<file path="src/rtl/pcss_pkg.sv">
// Shared sizing helpers and debug field constants for the chip transmit scheduler.
package pcss_pkg;

  // Ceiling log2; returns 0 for v <= 1.
  function automatic int log2c(input int v);
    int r;
    r = 0;
    for (int i = 0; i < 31; i++) begin
      r = (int'(32'd1 << i) < v) ? (i + 1) : r;
    end
    return r;
  endfunction

  function automatic int tag_width(input int n);
    return (log2c(n) < 1) ? 1 : log2c(n);
  endfunction

  localparam int FW_DEF      = 59;
  localparam int B_DEF       = 4;
  localparam int CONNECT_DEF = 2;

  // data_out layout: {tag[ATW-1:0], flit[FTW-1:0]}
  localparam int FTW = FW_DEF;
  localparam int ATW = tag_width(CONNECT_DEF);

endpackage

</file>
<file path="src/rtl/chip_tx_fifo.sv">
// Depth-B synchronous FIFO with combinational head, full/empty and a sticky overflow flag.
module chip_tx_fifo
  import pcss_pkg::*;
#(
  parameter int FW = 59,
  parameter int B  = 4
) (
  input  logic          clk,
  input  logic          rst_n,
  input  logic          wr_en,
  input  logic [FW-1:0] wr_data,
  input  logic          rd_en,
  output logic [FW-1:0] rd_data,
  output logic          full,
  output logic          empty,
  output logic          overflow
);

  localparam int CW = log2c(B) + 1;
  localparam int IW = (log2c(B) < 1) ? 1 : log2c(B);
  localparam logic [CW-1:0] CNT_FULL = CW'(B);
  localparam logic [IW-1:0] IDX_LAST = IW'(B - 1);

  logic [FW-1:0] mem_q [B];
  logic [FW-1:0] mem_d [B];
  logic [IW-1:0] wr_idx_q, wr_idx_d;
  logic [IW-1:0] rd_idx_q, rd_idx_d;
  logic [CW-1:0] cnt_q, cnt_d;
  logic          ovf_q, ovf_d;
  logic          push_s, pop_s;

  assign full     = (cnt_q == CNT_FULL);
  assign empty    = (cnt_q == {CW{1'b0}});
  assign pop_s    = rd_en && !empty;
  // A pop in the same cycle frees the slot, so a write to a full buffer is still accepted.
  assign push_s   = wr_en && (!full || pop_s);
  assign rd_data  = mem_q[rd_idx_q];
  assign overflow = ovf_q;

  always_comb begin
    mem_d    = mem_q;
    wr_idx_d = wr_idx_q;
    rd_idx_d = rd_idx_q;
    cnt_d    = cnt_q;
    ovf_d    = ovf_q;
    if (push_s) begin
      mem_d[wr_idx_q] = wr_data;
      wr_idx_d = (wr_idx_q == IDX_LAST) ? {IW{1'b0}} : (wr_idx_q + IW'(1));
    end else begin
      ovf_d = ovf_q | wr_en;
    end
    if (pop_s) begin
      rd_idx_d = (rd_idx_q == IDX_LAST) ? {IW{1'b0}} : (rd_idx_q + IW'(1));
    end else begin
      rd_idx_d = rd_idx_q;
    end
    case ({push_s, pop_s})
      2'b10:   cnt_d = cnt_q + CW'(1);
      2'b01:   cnt_d = cnt_q - CW'(1);
      default: cnt_d = cnt_q;
    endcase
  end

  always_ff @(posedge clk) begin
    if (!rst_n) begin
      wr_idx_q <= {IW{1'b0}};
      rd_idx_q <= {IW{1'b0}};
      cnt_q    <= {CW{1'b0}};
      ovf_q    <= 1'b0;
    end else begin
      wr_idx_q <= wr_idx_d;
      rd_idx_q <= rd_idx_d;
      cnt_q    <= cnt_d;
      ovf_q    <= ovf_d;
    end
  end

  // Storage is qualified by the counters, so it needs no reset.
  always_ff @(posedge clk) begin
    mem_q <= mem_d;
  end

endmodule

</file>
<file path="src/rtl/chip_tx_scheduler.sv">
// Round-robin scheduler sharing one chip_interface transmit path among CONNECT NoC channels.
module chip_tx_scheduler
  import pcss_pkg::*;
#(
  parameter int FW      = 59,
  parameter int B       = 4,
  parameter int CONNECT = 2,
  localparam int TW     = tag_width(CONNECT)
) (
  input  logic                  clk,
  input  logic                  rst_n,
  input  logic [FW*CONNECT-1:0] flit_in_noc,
  input  logic [CONNECT-1:0]    flit_in_wr_noc,
  output logic [CONNECT-1:0]    credit_out_noc,
  input  logic                  send_fifo_full,
  input  logic [CONNECT-1:0]    connect_available,
  output logic [FW+TW-1:0]      data_out,
  output logic                  data_out_wr,
  output logic                  overflow_err
);

  localparam logic [TW-1:0] PTR_LAST = TW'(CONNECT - 1);

  logic [FW-1:0]      head_s [CONNECT];
  logic [CONNECT-1:0] full_s, empty_s, ovf_s, pop_s, elig_s;
  logic               unused_full_s;

  logic               grant_vld_s, hit_s;
  logic [TW-1:0]      grant_idx_s, cand_s;

  logic [TW-1:0]      ptr_q, ptr_d;
  logic [FW+TW-1:0]   data_out_q, data_out_d;
  logic               data_out_wr_q, data_out_wr_d;
  logic [CONNECT-1:0] credit_q, credit_d;

  for (genvar j = 0; j < CONNECT; j++) begin : g_fifo
    chip_tx_fifo #(.FW(FW), .B(B)) u_fifo (
      .clk      (clk),
      .rst_n    (rst_n),
      .wr_en    (flit_in_wr_noc[j]),
      .wr_data  (flit_in_noc[FW*j +: FW]),
      .rd_en    (pop_s[j]),
      .rd_data  (head_s[j]),
      .full     (full_s[j]),
      .empty    (empty_s[j]),
      .overflow (ovf_s[j])
    );
  end

  assign unused_full_s = ^full_s;
  assign elig_s = ~empty_s & connect_available & {CONNECT{~send_fifo_full}};

  // First eligible channel scanning upward from the pointer, wrapping.
  always_comb begin
    grant_vld_s = 1'b0;
    grant_idx_s = {TW{1'b0}};
    cand_s      = {TW{1'b0}};
    hit_s       = 1'b0;
    for (int k = 0; k < CONNECT; k++) begin
      cand_s      = TW'((int'(ptr_q) + k) % CONNECT);
      hit_s       = !grant_vld_s && elig_s[cand_s];
      grant_idx_s = hit_s ? cand_s : grant_idx_s;
      grant_vld_s = grant_vld_s | hit_s;
    end
  end

  always_comb begin
    pop_s         = grant_vld_s ? (CONNECT'(1) << grant_idx_s) : {CONNECT{1'b0}};
    ptr_d         = ptr_q;
    data_out_d    = data_out_q;
    data_out_wr_d = grant_vld_s;
    credit_d      = pop_s;
    if (grant_vld_s) begin
      ptr_d      = (grant_idx_s == PTR_LAST) ? {TW{1'b0}} : (grant_idx_s + TW'(1));
      data_out_d = {grant_idx_s, head_s[grant_idx_s]};
    end else begin
      ptr_d      = ptr_q;
      data_out_d = data_out_q;
    end
  end

  always_ff @(posedge clk) begin
    if (!rst_n) begin
      ptr_q         <= {TW{1'b0}};
      data_out_q    <= {(FW+TW){1'b0}};
      data_out_wr_q <= 1'b0;
      credit_q      <= {CONNECT{1'b0}};
    end else begin
      ptr_q         <= ptr_d;
      data_out_q    <= data_out_d;
      data_out_wr_q <= data_out_wr_d;
      credit_q      <= credit_d;
    end
  end

  assign data_out       = data_out_q;
  assign data_out_wr    = data_out_wr_q;
  assign credit_out_noc = credit_q;
  assign overflow_err   = |ovf_s;

endmodule

</file>
<file path="config.mk">
export PLATFORM = ihp-sg13g2
export DESIGN_NAME = chip_tx_scheduler
export DESIGN_NICKNAME = d
export VERILOG_FILES = /design/src/rtl/pcss_pkg.sv /design/src/rtl/chip_tx_fifo.sv /design/src/rtl/chip_tx_scheduler.sv
export SDC_FILE = /design/constraint.sdc
export NUM_CORES = 1
export LEC_CHECK = 0
export ABC_AREA = 1
export BUFFER_PORTS_ARGS = -buffer_cell sg13g2_buf_2
export CAP_MARGIN = 0
export CORE_ASPECT_RATIO = 0.8
export CORE_MARGIN = 22
export CORE_UTILIZATION = 60
export CTS_CLUSTER_SIZE = 4
export DETAILED_ROUTE_END_ITERATION = 7
export GPL_TIMING_DRIVEN = 0
export PLACE_DENSITY = 0.83
export SYNTH_ARGS = -nofsm -noshare
export SYNTH_HDL_FRONTEND = slang
export SYNTH_SLANG_ARGS = --single-unit
</file>
<file path="constraint.sdc">
create_clock -name clk -period 2.8 [get_ports clk]
set_input_delay 0.42 -clock clk [delete_from_list [all_inputs] [get_ports clk]]
set_output_delay 0.42 -clock clk [all_outputs]
set_load 0.005 [all_outputs]
</file>
# [Word-level counts from Yosys, hierarchy flattened]
# Cells that the tools add are included.
[totals] ramBits=0 mem_count=0 out_inout_bits=64 in_bits=125 latch_bits=0 register_bits=552 elab_cells=110 mem_bits_ro=0
[op_classes] n_lt_le_gt_ge=9 add_sub_neg=10 mux=29 eq_ne=10 div=0 n_shift=1 bitwise_logic=12 mul=0 n_reduce_logical=19
[ops] cell="2-to-1 mux 59 bit" count=9
[ops] cell="bitwise mux 236 bit" count=2
[ops] cell="binary-select mux 59 bit (select 2 bit)" count=2
[ops] cell="demux 59 bit (select 2 bit)" count=2
[ops] cell="== test 2 bit (second input constant)" count=6
[ops] cell="greater-or-equal comparator 3 bit (second input constant)" count=4
[ops] cell="NOT 2 -> 3 bit" count=4
[ops] cell="one-hot mux 3 bit (2 select lines)" count=2
[ops] cell="2-to-1 mux 2 bit" count=5
[ops] cell="adder 2 x 1 -> 2 bit (second input constant)" count=4
[ops] cell="logical AND 1 bit" count=7
[ops] cell="2-to-1 mux 1 bit" count=7
[ops] cell="adder 3 x 1 -> 3 bit (second input constant)" count=2
[ops] cell="== test 3 bit (second input constant)" count=2
[ops] cell="logical NOT 3 bit" count=2
[ops] cell="less-than comparator 3 x 1 -> 1 bit (second input constant)" count=2
[ops] cell="subtractor 3 x 1 -> 3 bit (second input constant)" count=2
[ops] cell="logical NOT 1 bit" count=5
[ops] cell="AND 2 bit" count=2
[ops] cell="== test 2 x 1 -> 1 bit (second input constant)" count=2
[ops] cell="less-than comparator 1 x 2 -> 1 bit (second input constant)" count=2
[ops] cell="nonzero test 2 bit" count=2
[ops] cell="bitwise OR 1 bit" count=3
[ops] cell="adder 1 bit (second input constant)" count=2
[ops] cell="other kinds (7)" count=8

# [Depth between registers and ports, before layout]
# Gate-level depths: netlist of the first run.
[depth] word_depth=16 ltp_mapped=15 ltp_nobuf=12

# [Hierarchy]
# Synthesis of the first run repeated with hierarchy kept, for this count alone.
[hier_totals] hier_cells=2910 hier_area_um2=48131.6
[by_module_without_submodules] module="chip_tx_fifo at g_fifo[1].u_fifo" cells_each=1216 seq_area_each_um2=11953.3 area_per_inst_um2=20926.9 instances=1
[by_module_without_submodules] module="chip_tx_fifo at g_fifo[0].u_fifo" cells_each=1214 seq_area_each_um2=11953.3 area_per_inst_um2=20683.7 instances=1
[by_module_without_submodules] module="chip_tx_scheduler" cells_each=480 seq_area_each_um2=3135.3 area_per_inst_um2=6521.0 instances=1

# [Worst setup path after synthesis of the first run]
# Ideal clock, no wire load.
[synth_path] path_kind="input port to flip-flop" start="input port send_fifo_full" end="register g_fifo[0].u_fifo.mem_q[49] in the netlist's numbering" t_arrival_ps=1361 required_ps=2680 path_stages=14 setup_time_ps=120 setup_slack_ps=1319 n_path_buf=3 path_cell_list="inv_1 -> nand2_1 -> a21oi_2 -> inv_1 -> nand2_2 -> nand2_2 -> buf_8 -> nand2b_2 -> nand2_2 -> nor2_2 -> buf_16 -> buf_8 -> nor2_1 -> a21oi_2"
[synth_via] elab_chain_len=12 word_cells_on_any_way=16 cone_classes="shift: 1; mux: 7; bitwise: 3; reduce/logical: 5"
[synth_lines] item="from (decl)" line_no="chip_tx_scheduler.sv:15" rtl="input logic send_fifo_full,"
[synth_lines] item="NOT 1 bit (*)" line_no="chip_tx_scheduler.sv:51" rtl="assign elig_s = ~empty_s & connect_available & {CONNECT{~send_fifo_full}};"
[synth_lines] item="AND 2 bit (*)" line_no="chip_tx_scheduler.sv:51"
[synth_lines] item="2-to-1 mux 1 bit (not written as such) (2 in a row)" line_no="chip_tx_scheduler.sv:61" rtl="hit_s = !grant_vld_s && elig_s[cand_s];"
[synth_lines] item="logical NOT 1 bit" line_no="chip_tx_scheduler.sv:61"
[synth_lines] item="logical AND 1 bit" line_no="chip_tx_scheduler.sv:61"
[synth_lines] item="2-to-1 mux 1 bit" line_no="chip_tx_scheduler.sv:62" rtl="grant_idx_s = hit_s ? cand_s : grant_idx_s;"
[synth_lines] item="left shift 1 x 1 -> 2 bit" line_no="chip_tx_scheduler.sv:68" rtl="pop_s = grant_vld_s ? (CONNECT'(1) << grant_idx_s) : {CONNECT{1'b0}};"
[synth_lines] item="2-to-1 mux 2 bit (*)" line_no="chip_tx_scheduler.sv:68"
[synth_lines] item="logical AND 1 bit (*)" line_no="chip_tx_fifo.sv:34" rtl="assign pop_s = rd_en && !empty;"
[synth_lines] item="logical OR 1 bit (*)" line_no="chip_tx_fifo.sv:36" rtl="assign push_s = wr_en && (!full || pop_s);"
[synth_lines] item="logical AND 1 bit (*)" line_no="chip_tx_fifo.sv:36"
[synth_lines] item="to (signal assigned)" line_no="chip_tx_fifo.sv:80" rtl="mem_q <= mem_d;"
[synth_lines] item="to (decl)" line_no="chip_tx_fifo.sv:24" rtl="logic [FW-1:0] mem_q [B];"
# Every way passes the cells marked *; elsewhere a longest branch is shown, timed or not. The select of a mux whose other input is x is not followed.
# A chain may end at the register's enable or synchronous reset.

# [Final worst setup path of the first run]
[layout_path] start="register g_fifo[0].u_fifo.cnt_q[0]" end="register g_fifo[0].u_fifo.mem_q[171] in the netlist's numbering"
[layout_via] elab_chain_len=14 word_cells_on_any_way=21 cone_classes="eq/ne: 1; shift: 1; mux: 7; bitwise: 4; reduce/logical: 8"
[layout_lines] item="from (decl)" line_no="chip_tx_fifo.sv:28" rtl="logic [CW-1:0] cnt_q, cnt_d;"
[layout_lines] item="from (signal assigned)" line_no="chip_tx_fifo.sv:68" rtl="cnt_q <= {CW{1'b0}};"
[layout_lines] item="from (signal assigned)" line_no="chip_tx_fifo.sv:73" rtl="cnt_q <= cnt_d;"
[layout_lines] item="logical NOT 3 bit" line_no="chip_tx_fifo.sv:33" rtl="assign empty = (cnt_q == {CW{1'b0}});"
[layout_lines] item="NOT 2 bit" line_no="chip_tx_scheduler.sv:51"
[layout_lines] item="AND 2 bit (2 in a row)" line_no="chip_tx_scheduler.sv:51"
[layout_lines] item="2-to-1 mux 1 bit (not written as such) (2 in a row)" line_no="chip_tx_scheduler.sv:61"
[layout_lines] item="logical NOT 1 bit" line_no="chip_tx_scheduler.sv:61"
[layout_lines] item="logical AND 1 bit" line_no="chip_tx_scheduler.sv:61"
[layout_lines] item="2-to-1 mux 1 bit" line_no="chip_tx_scheduler.sv:62"
[layout_lines] item="left shift 1 x 1 -> 2 bit" line_no="chip_tx_scheduler.sv:68"
[layout_lines] item="2-to-1 mux 2 bit" line_no="chip_tx_scheduler.sv:68"
[layout_lines] item="logical AND 1 bit" line_no="chip_tx_fifo.sv:34"
[layout_lines] item="logical OR 1 bit (*)" line_no="chip_tx_fifo.sv:36"
[layout_lines] item="logical AND 1 bit (*)" line_no="chip_tx_fifo.sv:36"
# Marks and branches as above.

==> impl_metrics.ini, run 1 <==
[global_routing]
antenna_found_initial = 0
grt_max_degree = 17
grt_pass1_wl_um = 195000
grtUsageTotal_pct = 16.3
grt_overflow_total = 0
grt_pass1_vias = 24500

[worst_setup_path]
crit_type = reg2reg
crit_start = g_fifo[0].u_fifo.cnt_q[0]
path_cells = nor2_2 > nand2_2 > nand3_1 > nand2_2 > buf_8 > buf_1 > nand2_2 > buf_8 > buf_1 > nand2b_2 > nand2_2 > inv_4 > nand2_2 > buf_8 > buf_2 > buf_16 > buf_1 > buf_8 > buf_1 > a21oi_1
critical-path-top-delay-family = buffers and inverters
r2r-start = g_fifo[0].u_fifo.cnt_q[0]
r2r_slack_ns = 0.15
worstReg2RegEnd = g_fifo[0].u_fifo.mem_q[171]
start_kind = flop
critPathBufInv = 11
crit_fanout = 8
cp.required_ns = 3.06
cp.arrival_ns = 2.91
endpoint = g_fifo[0].u_fifo.mem_q[171]
slowest_stage = buf_1
crit_path_frequent_cell = nand2_2
endpoint_kind = flop
critPathMaxStageDelay_ns = 0.24
rr_worst_depth = 20
worstSetupPathDepth = 20

[yosys]
yosysMostFrequentCell = o21ai_1
synth-simple-area-share_pct = 12.3
synthCells = 2783
seq_area_frac_synth_pct = 58.4
synth_largest_area_cell = dfrbpq_1
synth_flop_cell = dfrbpq_1
ys_types = 28
synthMuxAreaShare_pct = 0.0392
syn_area_per_cell_um2 = 16.7
synth_comb_area_leader = compound AO/OA/AOI/OAI gates
ys_warn_count = 1
yosysTopAreaCellShare_pct = 58.4
synthTopCellsByCount = o21ai_1, nand2_1, dfrbpq_1
synth.area.top_cells = dfrbpq_1, o21ai_1, nand2_1
netlist_area_um2 = 46300
synth-seq-cells = 552
synthXorXnorAreaFrac_pct = 0.0313
synth_compound_area_share_pct = 21.1

[clock_network]
postCtsSetupRepairBufs = 0
cts.clk_slew.worst_paths_ns = 0.02
htree_levels = 5
cts_buffer_depth = 4
postCtsHoldBufs = 0
numCtsBuffers = 187
clock_latency_ns = 0.39
root_buffer = buf_16
clock-sinks = 552
cts_tree = built

[floorplan]
tap_cells = 0
core_um2 = 76300
io_pins = 189
die_w_um = 355
fp-row-count = 65
die-area_um2 = 104000
die_h_um = 293
initial_utilization_pct = 60.7

[timing]
slew_headroom_pct = 84.1
setup_viol = 0
finClkSkew_ns = 0.0140
period_minus_slack_ns = 2.65
drv_fanout = 1
hold_viol = 0
report.final.slew_viol_count = 0
fin_ws_ns = 0.152
rsz0062_at_grt = false
finalCritPeriodShare_pct = 94.6
fmax_ghz = 0.378
tightest_slew_ns = 0.399

[routing]
postRouteWirelength_um = 133000
remaining_drc_errors = 0
viasPerCell = 6.50
ant_nets = 0
first_pass_iters = 5
detail_route.iter0.violations = 2621
post_drt_wl_per_cell_um = 34.0
num_vias = 25500

[cells_and_area]
layout-area-overhead-vs-synth_pct = 34.8
final_nets = 4039
drive_gt1_share_pct = 14.6
diodes = 0
fillers = 2513
utilization_pct = 81.9

[placement]
dp_worst_setup_slack_ns = -0.138
portBuffers = 185
place_congestion = 0.514
hpwl_um = 91800

[power_and_ir_drop]
power.leakage_uw = 1.49
vdd_drop_max_mv = 16.4
p_per_area_nw_per_um2 = 514

[flow_run]
max_cap_violations = 0

[min_path]
hold_path.class = in2reg

[outcome]
violations = fanout limit
outcome = finished with violations
worst min-delay path, cell delays in order:
cell	delay [ns]
buf_2	0.06
nand2_2	0.03
o21ai_1	0.04
worst min path at each step:
| stage | from | end | cells past startpoint |
|---|---|---|---|
| after floorplan | g_fifo[0].u_fifo.overflow | g_fifo[0].u_fifo.overflow | 2 |
| after global placement | g_fifo[1].u_fifo.overflow | g_fifo[1].u_fifo.overflow | 2 |
| after detailed placement | g_fifo[0].u_fifo.mem_q[206] | g_fifo[0].u_fifo.mem_q[206] | 2 |
| after CTS | flit_in_noc[58] | g_fifo[0].u_fifo.mem_q[58] | 3 |
| after global routing | flit_in_noc[58] | g_fifo[0].u_fifo.mem_q[58] | 3 |
| final | flit_in_noc[58] | g_fifo[0].u_fifo.mem_q[58] | 3 |
power breakdown:
part / total, uW / switching [uW] / internal [uW]
Combinational: 3650 / 2360 / 1290
Sequential: 14700 / 902 / 13800
Clock: 13800 / 3590 / 10200
through the flow:
step           TNS, ns  power (uW)  area, um2  instances  hold slack [ns]
2_1_floorplan        0       16500      50300       3334            0.260
3_3_place_gp         0       17500      52000       3519            0.270
3_5_place_dp     -4.62       17900      53500       3725            0.280
4_1_cts              0       31900      62500       3922            0.149
5_1_grt              0       32800      62500       3922            0.168
6_report             0       32100      62500       3922            0.200
kinds of logic (layout without fill, tap and decap cells):
logic type	after synthesis	count (layout)
simple gates	770	770
buf+inv	430	1018
other cells	1	552
xor+xnor	1	1
flops	552	552
compound gates	1028	1028
mux	1	1
layer usage:
metal   track usage [%]  wire length, um  up-vias
Metal1                -                -    11500
Metal2             41.1            63400    11900
Metal3             24.0            54400     1974
Metal4             2.16            15000       67
Metal5           0.0457              570        -
timing repair:
action                                  4_1_cts  5_1_grt
hold endpoints to repair                      0        0
endpoints found under the setup margin        0       62
gates resized for setup                       0        4
layout by cell type (no fill, tap or decap), drive strengths merged:
| master | instances |
|---|---|
| a22oi | 114 |
| nor2 | 145 |
| o21ai | 609 |
| nor2b | 2 |
| nand2 | 599 |
| mux2 | 1 |
| a21oi | 297 |
| nand4 | 3 |
| inv | 212 |
| xnor2 | 1 |
| tiehi | 552 |
| or2 | 2 |
| nand2b | 3 |
| buf | 806 |
| a21o | 8 |
| dfrbpq | 552 |
| nand3 | 10 |
| nor3 | 6 |
flip-flops by register name (all words and copies together), names as in the netlist:
signal                  cells
g_fifo.u_fifo.wr_idx_q      4
g_fifo.u_fifo.mem_q       472
g_fifo.u_fifo.rd_idx_q      4
ptr_q                       1
g_fifo.u_fifo.overflow      2
data_out_wr                 1
data_out                   60
credit_out_noc              2
g_fifo.u_fifo.cnt_q         6
area by class of cell:
| cell class | count | area, um2 | share of cell area (%) |
|---|---|---|---|
| Clock buffer | 197 | 8940 | 14.3 |
| Timing Repair Buffer | 391 | 3180 | 5.09 |
| Tie cell | 552 | 4010 | 6.41 |
| Buffer | 218 | 2600 | 4.17 |
| Inverter | 212 | 1160 | 1.86 |
| Sequential cell | 552 | 27000 | 43.3 |
| Multi-Input combinational cell | 1800 | 15500 | 24.9 |
Power figures use the tool's default switching activity.
==> run 2, diff against run 1 <==
Settings changed: RECOVER_POWER set to 25.
==> impl_metrics.ini, run 2 (synthesis gave the netlist of run 1 again) <==
[global_routing]
grt_max_degree = 17
metal4_usage_pct = 2.16
top_usage_layer = Metal2
antenna_found_initial = 0
grt_overflow_total = 0
gr-usage-metal3_pct = 24.0
metal2_usage_pct = 41.1
grtUsageTotal_pct = 16.3
grt_pass1_vias = 24500
grt_pass1_wl_um = 195000

[clock_network]
cts_tree = built
postCtsSetupRepairBufs = 0
clock_latency_ns = 0.39
numCtsBuffers = 187
cts-resized-gates = 0
postCtsHoldBufs = 0
clock-sinks = 552
cts.clk_slew.worst_paths_ns = 0.02
root_buffer = buf_16
htree_levels = 5
cts_buffer_depth = 4

[power_and_ir_drop]
p_switching_uw = 6840
power.leakage_uw = 1.49
internal_power_uw = 25200
p_per_area_nw_per_um2 = 515
vdd_drop_max_mv = 16.3
switching_share_pct = 21.4
p_seq_share_pct = 45.8
clkPwrFrac_pct = 43.0
combPwrFrac_pct = 11.2
power.total_uw = 32000

[worst_setup_path]
r2r-start = g_fifo[0].u_fifo.cnt_q[0]
crit_type = reg2reg
crit_fanout = 8
start_kind = flop
r2r_slack_ns = 0.17
cp.arrival_ns = 2.88
endpoint_kind = flop
cp.required_ns = 3.05
worstReg2RegEnd = g_fifo[0].u_fifo.mem_q[234]
rr_worst_depth = 20

[timing]
setup_viol = 0
report.final.slew_viol_count = 0
slew_headroom_pct = 83.3
finalCritPeriodShare_pct = 94.1
drv_fanout = 1
tightest_slew_ns = 0.419
finClkSkew_ns = 0.0148
fin_ws_ns = 0.166
rsz0062_at_grt = false
period_minus_slack_ns = 2.63
fmax_ghz = 0.380
hold_viol = 0

[placement]
dp_worst_setup_slack_ns = -0.138
hpwl_um = 91800
placed_cell_area_um2 = 53500
portBuffers = 185
place_congestion = 0.514
dp_cells = 3725

[routing]
num_vias = 25500
remaining_drc_errors = 0
viasPerCell = 6.50
post_drt_wl_per_cell_um = 33.9
first_pass_iters = 5
detail_route.iter0.violations = 2624
ant_nets = 0
postRouteWirelength_um = 133000

[cells_and_area]
largest_reg_flops = 472
final_nets = 4039
multi_input_area_um2 = 15500
regArea_um2 = 27000
layout-area-overhead-vs-synth_pct = 34.1
stdcell_count = 3922
fin_area_um2 = 62200
diodes = 0
drive_gt1_share_pct = 12.0
fillers = 2569
utilization_pct = 81.5
layout_commonest_cell = o21ai_1
mostFrequentLayoutCells = o21ai_1, nand2_1, dfrbpq_1, tiehi, buf_1
regMostFlops = g_fifo.u_fifo.mem_q

[floorplan]
die_h_um = 293
initial_utilization_pct = 60.7
die-area_um2 = 104000
die_w_um = 355
core_um2 = 76300
io_pins = 189
tap_cells = 0
fp-row-count = 65

[min_path]
min-delay-start = flit_in_noc[58]
hold_end = g_fifo[0].u_fifo.mem_q[58]
hold_depth = 3
hold_path.class = in2reg

[flow_run]
max_cap_violations = 0

[outcome]
violations = fanout limit
outcome = finished with violations
## run 2: cell count changes in the layout (fill, tap and decap cells not counted)
cell           previous run  this run
buf_1                   295       395
buf_2                   242       159
buf_4                    42        26
buf_8                    24        22
dlygate4sd2_1             0         1
nand2_1                 588       589
nand2_2                  11        10
## run 2: power groups by stage
stage	registers (uW)	clock network (uW)	logic [uW]
CTS	14600	13700	3540
floorplan	14400	0	2190
finish	14700	13800	3590
global route	14800	14100	3920
global placement	14500	0	3000
detailed placement	14600	0	3330
## run 2: final cells by class
| class | instances | area share [%] |
|---|---|---|
| clock buffers | 197 | 14.4 |
| inverters | 212 | 1.87 |
| tie cells | 552 | 6.44 |
| plain buffers | 218 | 3.91 |
| flip-flops and latches | 552 | 43.5 |
| repair buffers | 391 | 4.93 |
| multi-input cells | 1800 | 25.0 |
## run 2: stage by stage
step	hold slack [ns]	TNS, ns
finish	0.200	0
global route	0.168	0
CTS	0.149	0
detailed placement	0.280	-4.62
global placement	0.270	0
floorplan	0.260	0
## run 2: metal layers
layer | routed length [um] | vias to the layer above
Metal5 | 440 | -
Metal2 | 62900 | 11900
Metal4 | 15200 | 72
Metal1 | - | 11500
Metal3 | 54500 | 2018
## run 2: critical path, cell delays in order, from the launching register on
cell and delay (ns):
dfrbpq_1 0.20, nor2_2 0.12, nand2_2 0.07, nand3_1 0.05, nand2_2 0.06, buf_8 0.08
buf_1 0.18, nand2_2 0.05, buf_1 0.09, buf_1 0.19, nand2b_2 0.09, nand2_2 0.09
inv_4 0.05, nand2_2 0.04, buf_8 0.08, buf_2 0.19, buf_16 0.13, buf_1 0.24
buf_8 0.15, buf_1 0.22, o21ai_1 0.12
## run 2: worst max path at each step
stage                               from  cells after the start                           to  slack (ns)
6_report       g_fifo[0].u_fifo.cnt_q[0]                     20  g_fifo[0].u_fifo.mem_q[234]        0.17
5_1_grt        g_fifo[0].u_fifo.cnt_q[0]                     17   g_fifo[1].u_fifo.mem_q[42]        0.04
4_1_cts        g_fifo[0].u_fifo.cnt_q[0]                     20  g_fifo[0].u_fifo.mem_q[234]        0.05
3_5_place_dp              send_fifo_full                     21  g_fifo[0].u_fifo.mem_q[233]       -0.14
3_3_place_gp              send_fifo_full                     13                 data_out[32]        0.98
2_1_floorplan             send_fifo_full                     14   g_fifo[0].u_fifo.mem_q[49]        1.32
==> run 3, diff against run 2 <==
Settings changed: CAP_MARGIN 0 to 25, CORE_UTILIZATION 60 to 25, CTS_CLUSTER_DIAMETER set to 150, PLACE_DENSITY 0.83 to not set.
==> impl_metrics.ini, run 3 (synthesis gave the netlist of run 1 again) <==
[global_routing]
grtUsageTotal_pct = 7.37
grt_pass1_vias = 23400
antenna_found_initial = 0
grt_overflow_total = 0
grt_pass1_wl_um = 186000
grt_max_degree = 17

[routing]
num_vias = 22200
metal2_length_um = 62900
postRouteWirelength_um = 130000
post_drt_wl_per_cell_um = 33.1
metal4_length_um = 4610
remaining_drc_errors = 0
ant_nets = 0
viasPerCell = 5.67
first_pass_iters = 5
wl_metal3_um = 62000
detail_route.iter0.violations = 1127

[worst_setup_path]
worstSetupPathDepth = 20
critical-path-top-delay-family = buffers and inverters
worstReg2RegEnd = g_fifo[0].u_fifo.mem_q[171]
r2r-start = g_fifo[0].u_fifo.cnt_q[0]
start_kind = flop
endpoint_kind = flop
path_cells = nor2_2 > nand2_2 > nand3_1 > nand2_2 > buf_8 > buf_1 > nand2_2 > buf_8 > buf_1 > nand2b_2 > nand2_2 > inv_4 > nand2_2 > buf_8 > buf_2 > buf_16 > buf_1 > buf_8 > buf_1 > a21oi_1
crit_path_frequent_cell = nand2_2
cp.required_ns = 3.07
rr_worst_depth = 20
r2r_slack_ns = 0.14
slowest_stage = dfrbpq_1
crit_fanout = 8
critPathMaxStageDelay_ns = 0.20
cp.arrival_ns = 2.93
crit_type = reg2reg
critPathBufInv = 11

[min_path]
hold_path.class = in2reg
hold_depth = 3
min-delay-start = flit_in_noc[58]
hold_end = g_fifo[0].u_fifo.mem_q[58]

[placement]
dp_worst_setup_slack_ns = -0.248
hpwl_um = 102000
dp_cells = 3725
portBuffers = 185
place_congestion = 0.474

[timing]
hold_viol = 0
fmax_ghz = 0.376
fin_setup_tns_ns = 0
finClkSkew_ns = 0.0216
drv_fanout = 1
setup_viol = 0
fin_ws_ns = 0.142
tightest_slew_ns = 0.358
slew_headroom_pct = 85.7
period_minus_slack_ns = 2.66
finalCritPeriodShare_pct = 94.9
rsz0062_at_grt = false
report.final.slew_viol_count = 0

[cells_and_area]
layout-area-overhead-vs-synth_pct = 34.3
drive_gt1_share_pct = 12.1
layout_commonest_cell = o21ai_1
final_nets = 4039
mostFrequentLayoutCells = o21ai_1, nand2_1, dfrbpq_1, tiehi, buf_1
stdcell_count = 3922
regMostFlops = g_fifo.u_fifo.mem_q
largest_reg_flops = 472
diodes = 0

[clock_network]
cts_buffer_depth = 4
cts_tree = built
postCtsHoldBufs = 0
root_buffer = buf_16
htree_levels = 5
numCtsBuffers = 187
cts.clk_slew.worst_paths_ns = 0.02
clock_latency_ns = 0.41
clock-sinks = 552
postCtsSetupRepairBufs = 0

[outcome]
violations = fanout limit
outcome = finished with violations

[power_and_ir_drop]
p_per_area_nw_per_um2 = 509
power.leakage_uw = 8.03
vdd_drop_max_mv = 30.6

[floorplan]
fp-row-count = 101
die-area_um2 = 225000
initial_utilization_pct = 25.2
core_um2 = 184000
io_pins = 189
tap_cells = 0
die_h_um = 429
die_w_um = 525

[flow_run]
max_cap_violations = 0
run 3: changes by cell type in the layout (fill, tap and decap cells not counted):
| cell | previous run | this run |
|---|---|---|
| buf_8 | 22 | 23 |
| inv_1 | 210 | 211 |
| buf_2 | 159 | 157 |
| buf_4 | 26 | 32 |
| inv_2 | 1 | 0 |
| buf_1 | 395 | 390 |
run 3: layout make-up:
class                      count  area, um2
inverter                     212       1160
clock buffer                 197       8940
timing repair buffer         391       3070
buffer                       218       2480
multi-input combinational   1800      15500
fill                       11700     121000
sequential                   552      27000
tie                          552       4010
run 3: worst max path at each step:
stage                                          from                           to  slack [ns]
after floorplan                      send_fifo_full   g_fifo[0].u_fifo.mem_q[49]        1.32
after global placement                        rst_n                 data_out[28]        0.93
after detailed placement             send_fifo_full  g_fifo[0].u_fifo.mem_q[219]       -0.25
after CTS                 g_fifo[1].u_fifo.cnt_q[0]   g_fifo[0].u_fifo.mem_q[23]        0.01
after global routing      g_fifo[0].u_fifo.cnt_q[0]  g_fifo[0].u_fifo.mem_q[171]        0.01
final                     g_fifo[0].u_fifo.cnt_q[0]  g_fifo[0].u_fifo.mem_q[171]        0.14
run 3: metrics by stage:
step           hold slack, ns  utilization, %  cell area, um2  power, uW
6_report                0.198            33.9           62200      31700
4_1_cts                 0.130            34.0           62500      31700
3_3_place_gp            0.274            28.3           52000      17700
5_1_grt                 0.149            33.9           62200      32700
2_1_floorplan           0.260               -           50300      16500
3_5_place_dp            0.276            29.1           53500      18000
run 3: per-layer routing:
metal | share of wire (%) | up-vias | global-route usage (%)
Metal5 | 0.056 | - | 0
Metal3 | 48 | 498 | 12.8
Metal2 | 49 | 10200 | 16.8
Metal4 | 3.6 | 11 | 0.232
Metal1 | - | 11500 | -
run 3: report_power, final:
part           internal [uW]  switching, uW
combinational           1250           2170
clock                  10200           3540
sequential             13800            737
run 3: timing repair:
item                                    4_1_cts  5_1_grt
endpoints found under the hold margin         0        0
resized for setup                             1        4
endpoints found under the setup margin        7       75
run 3: worst register-to-register path, stage by stage, from the launching register on:
cell      delay (ns)
dfrbpq_1        0.20
nor2_2          0.12
nand2_2         0.08
nand3_1         0.06
nand2_2         0.06
buf_8           0.08
buf_1           0.19
nand2_2         0.08
buf_8           0.08
buf_1           0.20
nand2b_2        0.14
nand2_2         0.13
inv_4           0.05
nand2_2         0.04
buf_8           0.08
buf_2           0.19
buf_16          0.13
buf_1           0.20
buf_8           0.14
buf_1           0.20
a21oi_1         0.11
